### config.mk
export PLATFORM = asap7
export DESIGN_NAME = tmr_capture_compare
export DESIGN_NICKNAME = d
export VERILOG_FILES = /design/src/rtl/tmr_capture_compare.sv
export SDC_FILE = /design/constraint.sdc
export NUM_CORES = 1
export LEC_CHECK = 0
export ABC_AREA = 1
export BUFFER_PORTS_ARGS = -buffer_cell BUFx2_ASAP7_75t_R
export CAP_MARGIN = 20
export CORE_MARGIN = 1
export CORE_UTILIZATION = 32
export CORNER = TC
export CTS_CLUSTER_SIZE = 30
export DETAILED_ROUTE_END_ITERATION = 16
export GPL_TIMING_DRIVEN = 0
export MAX_ROUTING_LAYER = M5
export PLACE_DENSITY = 0.55
export SYNTH_ARGS = -nofsm -noshare
export SYNTH_HDL_FRONTEND = slang
export SYNTH_SLANG_ARGS = --single-unit
### constraint.sdc
# times in ps, capacitances in fF
create_clock -name clk -period 407 [get_ports clk]
set_clock_uncertainty 5 [all_clocks]
set_input_delay 81.4 -clock clk [delete_from_list [all_inputs] [get_ports clk]]
set_output_delay 81.4 -clock clk [all_outputs]
set_load 5 [all_outputs]
### src/rtl/tmr_capture_compare.sv
// Capture/compare consumer for the shared timer count bus: samples the count on an
// external pin edge and flags when the count enters a programmed compare value.
module tmr_capture_compare #(
    parameter int unsigned WIDTH = 8
) (
    input  logic             clk,
    input  logic             reset,
    input  logic             en,
    input  logic [WIDTH-1:0] tmr_val,
    input  logic             cap_in,
    input  logic             cap_edge_sel,
    input  logic             cmp_wr,
    input  logic [WIDTH-1:0] cmp_data,
    input  logic             cap_ack,
    input  logic             cmp_ack,
    output logic [WIDTH-1:0] cap_val,
    output logic             cap_flag,
    output logic             cap_ovf,
    output logic             cmp_match,
    output logic             cmp_flag
);

    localparam int unsigned SETTLE_W   = 2;
    localparam logic [SETTLE_W-1:0] SETTLE_MAX = SETTLE_W'(3);

    logic                s1;
    logic                s2;
    logic                s3;
    logic [SETTLE_W-1:0] settle_cnt;
    logic [WIDTH-1:0]    cmp_reg;
    logic                prev_eq;

    logic                rise_c;
    logic                fall_c;
    logic                cap_evt_c;
    logic                eq_c;
    logic                cmp_evt_c;

    // Edge qualification: pin edges are ignored until the settle counter saturates
    always_comb begin
        rise_c    = s2 & ~s3;
        fall_c    = ~s2 & s3;
        cap_evt_c = en && (settle_cnt == SETTLE_MAX) && (cap_edge_sel ? rise_c : fall_c);
        eq_c      = (tmr_val == cmp_reg);
        cmp_evt_c = en & eq_c & ~prev_eq;
    end

    // Pin synchronizer plus one stage of edge history; runs regardless of en
    always_ff @(posedge clk) begin
        if (reset) begin
            s1 <= 1'b0;
            s2 <= 1'b0;
            s3 <= 1'b0;
        end else begin
            s1 <= cap_in;
            s2 <= s1;
            s3 <= s2;
        end
    end

    always_ff @(posedge clk) begin
        if (reset) begin
            settle_cnt <= '0;
        end else if (settle_cnt != SETTLE_MAX) begin
            settle_cnt <= settle_cnt + SETTLE_W'(1);
        end
    end

    // Capture: a pending flag preserves the first value; a same-cycle ack lets the new edge win
    always_ff @(posedge clk) begin
        if (reset) begin
            cap_val  <= '0;
            cap_flag <= 1'b0;
            cap_ovf  <= 1'b0;
        end else if (cap_evt_c) begin
            if (!cap_flag || cap_ack) begin
                cap_val  <= tmr_val;
                cap_flag <= 1'b1;
                if (cap_ack) begin
                    cap_ovf <= 1'b0;
                end
            end else begin
                cap_ovf <= 1'b1;
            end
        end else if (cap_ack) begin
            cap_flag <= 1'b0;
            cap_ovf  <= 1'b0;
        end
    end

    // Compare: fires only on entry into equality; prev_eq tracks even while disabled
    always_ff @(posedge clk) begin
        if (reset) begin
            cmp_reg   <= '1;
            prev_eq   <= 1'b1;
            cmp_match <= 1'b0;
            cmp_flag  <= 1'b0;
        end else begin
            if (cmp_wr) begin
                cmp_reg <= cmp_data;
            end
            prev_eq   <= eq_c;
            cmp_match <= cmp_evt_c;
            if (cmp_evt_c) begin
                cmp_flag <= 1'b1;
            end else if (cmp_ack) begin
                cmp_flag <= 1'b0;
            end
        end
    end

endmodule

==> results.cfg, run 1 <==
[power]
p_int_uw = 99.3
seqPwrFrac = 0.596
vdd_ir_drop_max_mv = 1.46
cellPowerDensity_mw_per_mm2 = 5850
switching_share = 0.259
combPwrFrac = 0.151
leakagePower_nw = 18.3
p_sw_uw = 34.7
p_clk_frac = 0.253

[setup_path]
path_cells = INVx1 > BUFx2
r2r-start = s2
max_stage_delay_ps = 68
worst_ep_required_time_ps = 321
crit_type = reg -> out
path_max_fanout = 2
reg2reg_slack_ps = 186
slowest_stage = DFFHQNx1
r2r_cells = 5
r2r_end = cap_val[7]
start_kind = flop
end_kind = primary output
worstPathArrival_ps = 169

[clock_network]
cts_resized = 0
cts_tree = built
cts_buffer_depth = 2
cts-htree-levels = 1
clk_pin_slew_worst_paths_ps = 42
clock_latency_ps = 50
post-cts-setup-buffers = 0
holdBufCountCts = 0
root_buffer = BUFx2
numCtsBuffers = 3
cts.sinks = 26

[final_layout]
area_delta_synth_final_pct = 23.2
multi_input_area_um2 = 9.64
layout_commonest_cell = BUFx2
layout-drive-gt1-share = 0.382
finalNonFillerCells = 219
seqCellArea_um2 = 7.58
nNetsFinal = 190
diodes = 0
n_fill_cell = 294
final_cell_mix = BUFx2 (40), DFFHQNx1 (26), AOI21x1 (19)

[flow_run]
drv_cap = 0

[global_route]
grt_max_degree = 15
first_global_vias = 1134
grt_usage = 0.0555
gr-total-overflow = 0
grt_pass1_wl_um = 489

[drt]
first_pass_iters = 2
drc = 0
ant_nets = 0
vias_per_cell = 5.01
num_vias = 1098
drtIter0Drc = 1
wire_per_inst_um = 1.30
routed_wl_um = 285

[place]
placed_cells = 215
port_buffers = 33
hpwl_um = 252
place.gp.congestion = 0.523

[floorplanning]
pin_count = 36
rows = 27
start_util = 0.338
fp.dieArea_um2 = 92.6
die_h_um = 9.62
core_area_um2 = 55.1
die_w_um = 9.62

[worst_hold_path]
hold_end = s1
hold_path_class = in -> reg
hp-start = cap_in
hold_depth = 2

[synth]
syn_area_um2 = 18.6
synthDistinctLibCells = 21
synth_fp_nets = 152
yosysSeqAreaShare = 0.408
synth_seq_cells = 26
syn-instance-count = 128
yosys_warnings = 1
avgSynthCellArea_um2 = 0.145

[timing]
max_slew.worst_pin.slew_ps = 90.8
rsz0062_at_grt = false
hold_viol_final = 0
setup_viol = 0
fmax_mhz = 3910
whs_ps = 38.4
period_share = 0.628
finalSetupTns_ps = 0
fin_crit_ps = 255
timing.slew.headroom = 0.716
final_max_slew_viol_count = 0

[outcome]
status = finished, final reports clean
==> routing by layer <==
layer	GRT usage	wire length [um]	vias up
M3	0.0727	121	48
M5	0.0194	14	0
M4	0.0168	24	15
M2	0.102	125	548
M1	-	-	487
M7	-	0	-
M6	-	0	0
==> logic make-up (layout without fill, tap and decap cells) <==
family / count (synthesis) / in the layout / synth area share
xor+xnor: 8 / 8 / 0.0690
compound gates: 40 / 40 / 0.248
flops: 26 / 26 / 0.408
buf+inv: 24 / 61 / 0.0745
simple gates: 30 / 30 / 0.201
==> Yosys cell counts <==
| cell | instances | area [um^2] |
|---|---|---|
| DFFHQNx1 | 26 | 7.58 |
| AOI21x1 | 19 | 2.22 |
| OAI21x1 | 18 | 2.10 |
| INVx1 | 13 | 0.569 |
| NAND3x1 | 11 | 1.76 |
| XOR2x2 | 8 | 1.28 |
| NAND2x1 | 6 | 0.525 |
| NOR2x1 | 5 | 0.437 |
| BUFx2 | 4 | 0.292 |
| INVx2 | 4 | 0.233 |
| NOR2x2 | 2 | 0.292 |
| NOR3x1 | 2 | 0.321 |
| OA21x2 | 2 | 0.204 |
| AND2x2 | 1 | 0.0875 |
| AO21x1 | 1 | 0.0875 |
| BUFx3 | 1 | 0.0875 |
| BUFx4f | 1 | 0.117 |
| INVx4 | 1 | 0.0875 |
| NAND2x2 | 1 | 0.146 |
| OR2x2 | 1 | 0.0875 |
| OR3x1 | 1 | 0.0875 |
==> metrics by stage <==
| step | worst slack [ps] | instance area [um^2] | power, mW | util |
|---|---|---|---|---|
| CTS | 148 | 22.9 | 0.136 | 0.416 |
| floorplan | 204 | 18.6 | 0.0974 | - |
| global route | 144 | 22.9 | 0.139 | 0.416 |
| finish | 152 | 22.9 | 0.134 | 0.416 |
| global placement | 166 | 22.6 | 0.104 | 0.410 |
| detailed placement | 164 | 22.6 | 0.104 | 0.410 |
==> layout make-up <==
type | instances | area share
inverters | 18 | 0.0388
plain buffers | 6 | 0.0216
well taps | 54 | 0.0687
multi-input cells | 78 | 0.420
clock buffers | 4 | 0.0146
repair buffers | 33 | 0.105
flip-flops and latches | 26 | 0.331
==> how the worst max path moves through the flow <==
stage	endpoint	cells past startpoint	slack [ps]	start
after floorplan	cap_val[0]	5	204	cap_edge_sel
after global placement	cap_val[6]	6	166	cap_edge_sel
after detailed placement	cap_val[7]	6	164	cap_edge_sel
after CTS	cap_flag	2	148	cap_flag
after global routing	cap_flag	2	144	cap_flag
final	cap_flag	2	152	cap_flag
==> critical path: cells and delay by family (launching register included) <==
family / cells / cell delay [ps]
flip-flops: 1 / 68
buffers and inverters: 2 / 51
==> power groups by stage <==
stage | registers [mW] | logic [mW] | clock network [mW]
floorplan | 0.0830 | 0.0144 | 0
global placement | 0.0832 | 0.0203 | 0
detailed placement | 0.0832 | 0.0205 | 0
CTS | 0.0799 | 0.0205 | 0.0352
global route | 0.0800 | 0.0214 | 0.0375
finish | 0.0798 | 0.0203 | 0.0339
No activity file was read; power rests on OpenSTA's default activity.
==> inputs of run 2 (changes only) <==
--- a/config.mk
+++ b/config.mk
@@ -15,7 +15,7 @@
 export DETAILED_ROUTE_END_ITERATION = 16
 export GPL_TIMING_DRIVEN = 0
 export MAX_ROUTING_LAYER = M5
-export PLACE_DENSITY = 0.55
+export PLACE_DENSITY = 0.57
 export SYNTH_ARGS = -nofsm -noshare
 export SYNTH_HDL_FRONTEND = slang
 export SYNTH_SLANG_ARGS = --single-unit
==> constraint.sdc (replaced) <==
# times in ps, capacitances in fF
create_clock -name clk -period 215 [get_ports clk]
set_clock_uncertainty 5 [all_clocks]
set_input_delay 43 -clock clk [delete_from_list [all_inputs] [get_ports clk]]
set_output_delay 43 -clock clk [all_outputs]
set_load 5 [all_outputs]
==> run 2 against run 1 <==
Against the previous run:
- combinational power is 100% higher
- critical endpoint unchanged
- non-clock buffer count is 8 higher
- worst hold slack worse by 36 ps
- die area stayed put
- clock-buffer cell count stayed put
- highest routed layer unchanged
- cell count is 3.7% higher
- routed wire length is 4.6% higher
- register-to-register slack worse by 180 ps
- sequential share of layout area is 0.94 points lower
==> results.cfg, run 2 (synthesized netlist as in run 1, its figures left out) <==
[place]
dpl_cell_area_um2 = 22.6
place.gp.congestion = 0.525
hpwl_um = 258
port_buffers = 33
pre_cts_ws_ps = 1.93

[timing]
fin_crit_ps = 207
max_slew.worst_pin.slew_ps = 63.5
hold_viol_final = 0
fmax_mhz = 4820
worst_slack_ps = 7.75
timing.slew.headroom = 0.802
rsz0062_at_grt = false
setup_viol = 0
final_max_slew_viol_count = 0
period_share = 0.964
finalSetupTns_ps = 0

[floorplanning]
start_util = 0.338
core_area_um2 = 55.1
pin_count = 36
die_h_um = 9.62
die_w_um = 9.62
fp.dieArea_um2 = 92.6
rows = 27

[worst_hold_path]
hold_path_class = in -> reg

[power]
leakagePower_nw = 19.5
combPwrFrac = 0.160
vdd_ir_drop_max_mv = 2.40
p_clk_frac = 0.250
p_int_uw = 190
p_sw_uw = 66.4
switching_share = 0.259
cellPowerDensity_mw_per_mm2 = 10800
p_total_uw = 256
seqPwrFrac = 0.590

[setup_path]
path_max_fanout = 2
worstPathArrival_ps = 159
worst_ep_required_time_ps = 167
crit_type = reg -> out
start_kind = flop
end_kind = primary output

[clock_network]
root_buffer = BUFx2
clk_pin_slew_worst_paths_ps = 42
cts.sinks = 26
numCtsBuffers = 3
cts-htree-levels = 1
clock_latency_ps = 50
cts_tree = built
cts_buffer_depth = 2

[drt]
drc = 0
drtIter0Drc = 2
first_pass_iters = 2
vias_per_cell = 5.18
routed_wl_um = 298
num_vias = 1176
ant_nets = 0
wire_per_inst_um = 1.31

[global_route]
gr-total-overflow = 0
grt_max_degree = 15
first_global_vias = 1204
grt_pass1_wl_um = 507
grt_usage = 0.0569

[final_layout]
final_cell_mix = BUFx2 (44), DFFHQNx1 (25), AOI21x1 (19)
layout_commonest_cell = BUFx2
layout-drive-gt1-share = 0.416
diodes = 0
nNetsFinal = 198
area_delta_synth_final_pct = 27.0
fin_area_um2 = 23.6

[outcome]
status = finished, final reports clean

[flow_run]
drv_cap = 0
==> run 2: worst paths after layout <==
path	startpoint	endpoint	slack (ps)	depth (start not counted)
min reg2reg	s1	s2	43	1
min	cmp_data[7]	cmp_reg[7]	2	3
max	cap_flag	cap_flag	8	2
max reg2reg	s2	cap_val[3]	9	6
==> run 2: cell type report <==
cell class              count  area, um^2
plain buffers               6       0.496
clock buffers               4       0.335
fillers                   296        31.5
inverters                  18       0.889
multi-input cells          78        9.64
flip-flops and latches     26        7.60
well taps                  54        1.57
repair buffers             41        3.11
==> run 2: repair_timing <==
item | 4_1_cts | 5_1_grt
resized for setup | 1 | 0
hold endpoints to repair | 2 | 2
setup buffers | 2 | 2
setup endpoints to repair | 8 | 1
pin swaps | 1 | 0
hold buffers | 2 | 2
==> run 2: critical path, stage by stage (launching register included) <==
cell      delay (ps)
DFFHQNx1          61
INVx1             17
BUFx2             30
==> run 2: layer usage <==
layer  routed length, um  track usage
M2                   131       0.0996
M3                   125       0.0797
M4                    26       0.0159
M5                    15       0.0199
M6                     0            -
M7                     0            -
==> run 2: through the flow <==
stage	hold slack, ps	utilization	std cells
2_1_floorplan	43.9	-	128
3_3_place_gp	45.1	0.410	215
3_5_place_dp	44.6	0.410	215
4_1_cts	0.444	0.423	223
5_1_grt	0.106	0.429	227
6_report	2.07	0.429	227
==> run 2: power groups by stage <==
| stage | sequential [mW] | combinational, mW | clock, mW |
|---|---|---|---|
| after floorplan | 0.157 | 0.0272 | 0 |
| after global placement | 0.158 | 0.0384 | 0 |
| after detailed placement | 0.158 | 0.0389 | 0 |
| after CTS | 0.151 | 0.0396 | 0.0666 |
| after global routing | 0.151 | 0.0429 | 0.0702 |
| final | 0.151 | 0.0409 | 0.0641 |
==> inputs of run 3 (changes only) <==
--- a/config.mk
+++ b/config.mk
@@ -9,13 +9,13 @@
 export BUFFER_PORTS_ARGS = -buffer_cell BUFx2_ASAP7_75t_R
 export CAP_MARGIN = 20
 export CORE_MARGIN = 1
-export CORE_UTILIZATION = 32
+export CORE_UTILIZATION = 48
 export CORNER = TC
 export CTS_CLUSTER_SIZE = 30
 export DETAILED_ROUTE_END_ITERATION = 16
 export GPL_TIMING_DRIVEN = 0
 export MAX_ROUTING_LAYER = M5
-export PLACE_DENSITY = 0.57
+export PLACE_DENSITY = 0.78
 export SYNTH_ARGS = -nofsm -noshare
 export SYNTH_HDL_FRONTEND = slang
 export SYNTH_SLANG_ARGS = --single-unit
==> run 3 against run 2 <==
Against the previous run:
- utilization up 21 points
- sequential power is essentially flat
- via count decreased by 3.7%
- die area decreased by 27%
- sequential cell count unchanged
- clock power rose by 0.8%
- critical endpoint is now cap_val[6]
- largest cell class unchanged
- largest power group unchanged
- highest routed layer unchanged
==> results.cfg, run 3 (synthesized netlist as in run 1, its figures left out) <==
[final_layout]
finalNonFillerCells = 216
layout-drive-gt1-share = 0.413
layout_commonest_cell = BUFx2
nNetsFinal = 197
diodes = 0
multi_input_area_um2 = 9.64
n_fill_cell = 191
final_cell_mix = BUFx2 (41), DFFHQNx1 (25), AOI21x1 (19)
seqCellArea_um2 = 7.60
area_delta_synth_final_pct = 25.2

[setup_path]
r2r_cells = 6
max_stage_delay_ps = 83
r2r_end = cap_val[6]
path_cells = INVx4 > NAND3x1 > AOI21x1 > BUFx4f > NAND3x1 > AOI21x1
r2r-start = s2
path_delay_family = flip-flops
path_max_fanout = 10
crit_type = reg -> reg
end_kind = flop
worst_ep_required_time_ps = 246
reg2reg_slack_ps = 10
cp_num_buf_inv = 2
start_kind = flop
slowest_stage = DFFHQNx2
worstPathArrival_ps = 236

[timing]
fmax_mhz = 4870
fin_crit_ps = 205
max_slew.worst_pin.slew_ps = 61.9
finalSetupTns_ps = 0
whs_ps = 2.24
period_share = 0.955
hold_viol_final = 0
setup_viol = 0
rsz0062_at_grt = false
final_max_slew_viol_count = 0
timing.slew.headroom = 0.806

[place]
hpwl_um = 237
place.gp.congestion = 0.537
port_buffers = 33
placed_cells = 205

[clock_network]
cts_tree = built
root_buffer = BUFx2
numCtsBuffers = 3
cts.sinks = 26
cts-htree-levels = 1
clock_latency_ps = 50
clk_pin_slew_worst_paths_ps = 43
cts_buffer_depth = 2

[floorplanning]
die_w_um = 8.23
core_area_um2 = 36.6
pin_count = 36
rows = 22
start_util = 0.509
die_h_um = 8.23
fp.dieArea_um2 = 67.7

[power]
leakagePower_nw = 19.6
vdd_ir_drop_max_mv = 4.03
p_total_uw = 256
cellPowerDensity_mw_per_mm2 = 11000

[drt]
ant_nets = 0
vias_per_cell = 5.25
routed_wl_um = 272
wl_m2_um = 110
drtIter0Drc = 26
wire_per_inst_um = 1.26
drc = 0
first_pass_iters = 2
num_vias = 1133
wl_m4_um = 20
dr_wl_m3_um = 130

[flow_run]
drv_cap = 0

[worst_hold_path]
hold_path_class = in -> reg
hold_depth = 3
hp-start = cmp_data[2]
hold_end = cmp_reg[2]

[global_route]
gr-total-overflow = 0
grt_usage = 0.0714
grt_max_degree = 15
first_global_vias = 1167
grt_pass1_wl_um = 484

[outcome]
status = finished, final reports clean
[run 3: cell count changes in the layout (fill, tap and decap cells not counted)]
cell   before  now
BUFx2      44   41
BUFx3       4    6
[run 3: area by class of cell]
class | count | area share
Buffer | 6 | 0.0213
Clock buffer | 4 | 0.0144
Inverter | 18 | 0.0382
Multi-Input combinational cell | 78 | 0.414
Sequential cell | 26 | 0.326
Tap cell | 44 | 0.0551
Timing Repair Buffer | 40 | 0.131
[run 3: tightest hold or removal path, stage by stage]
cell and delay [ps]:
BUFx2 16, AOI21x1 11, OAI21x1 8
[run 3: how the worst max path moves through the flow]
stage	start	end	slack (ps)	cells after the start
floorplan	s2	cap_val[0]	14	5
global placement	s2	cap_val[0]	5	4
detailed placement	s2	cap_val[6]	2	4
CTS	cap_flag	cap_flag	7	2
global route	s2	cap_val[2]	0.6	6
finish	s2	cap_val[6]	10	6
[run 3: what timing repair did]
action | CTS | global route
endpoints found under the hold margin | 1 | 1
setup endpoints to repair | 9 | 2
pin swaps | 1 | 0
hold buffers | 1 | 1
resized for setup | 1 | 1
setup buffers | 3 | 2
[run 3: layer usage]
metal,vias up,part of all wire,GRT usage
M1,501,-,-
M2,569,0.40,0.122
M3,46,0.48,0.107
M4,17,0.074,0.0197
M5,0,0.037,0.0187
M6,0,0,-
M7,-,0,-
[run 3: report_power, final]
group | total [mW] | internal [mW] | switching (mW)
clock | 0.0646 | 0.0230 | 0.0417
sequential | 0.151 | 0.146 | 0.00457
combinational | 0.0403 | 0.0200 | 0.0204
total | 0.256 | 0.189 | 0.0666
[run 3: stage by stage]
stage / instance area, um^2 / worst slack [ps] / utilization
after floorplan: 18.6 / 14.1 / -
after global placement: 22.3 / 4.51 / 0.610
after detailed placement: 22.3 / 1.74 / 0.610
after CTS: 23.0 / 6.92 / 0.630
after global routing: 23.3 / 0.585 / 0.637
final: 23.3 / 9.60 / 0.637
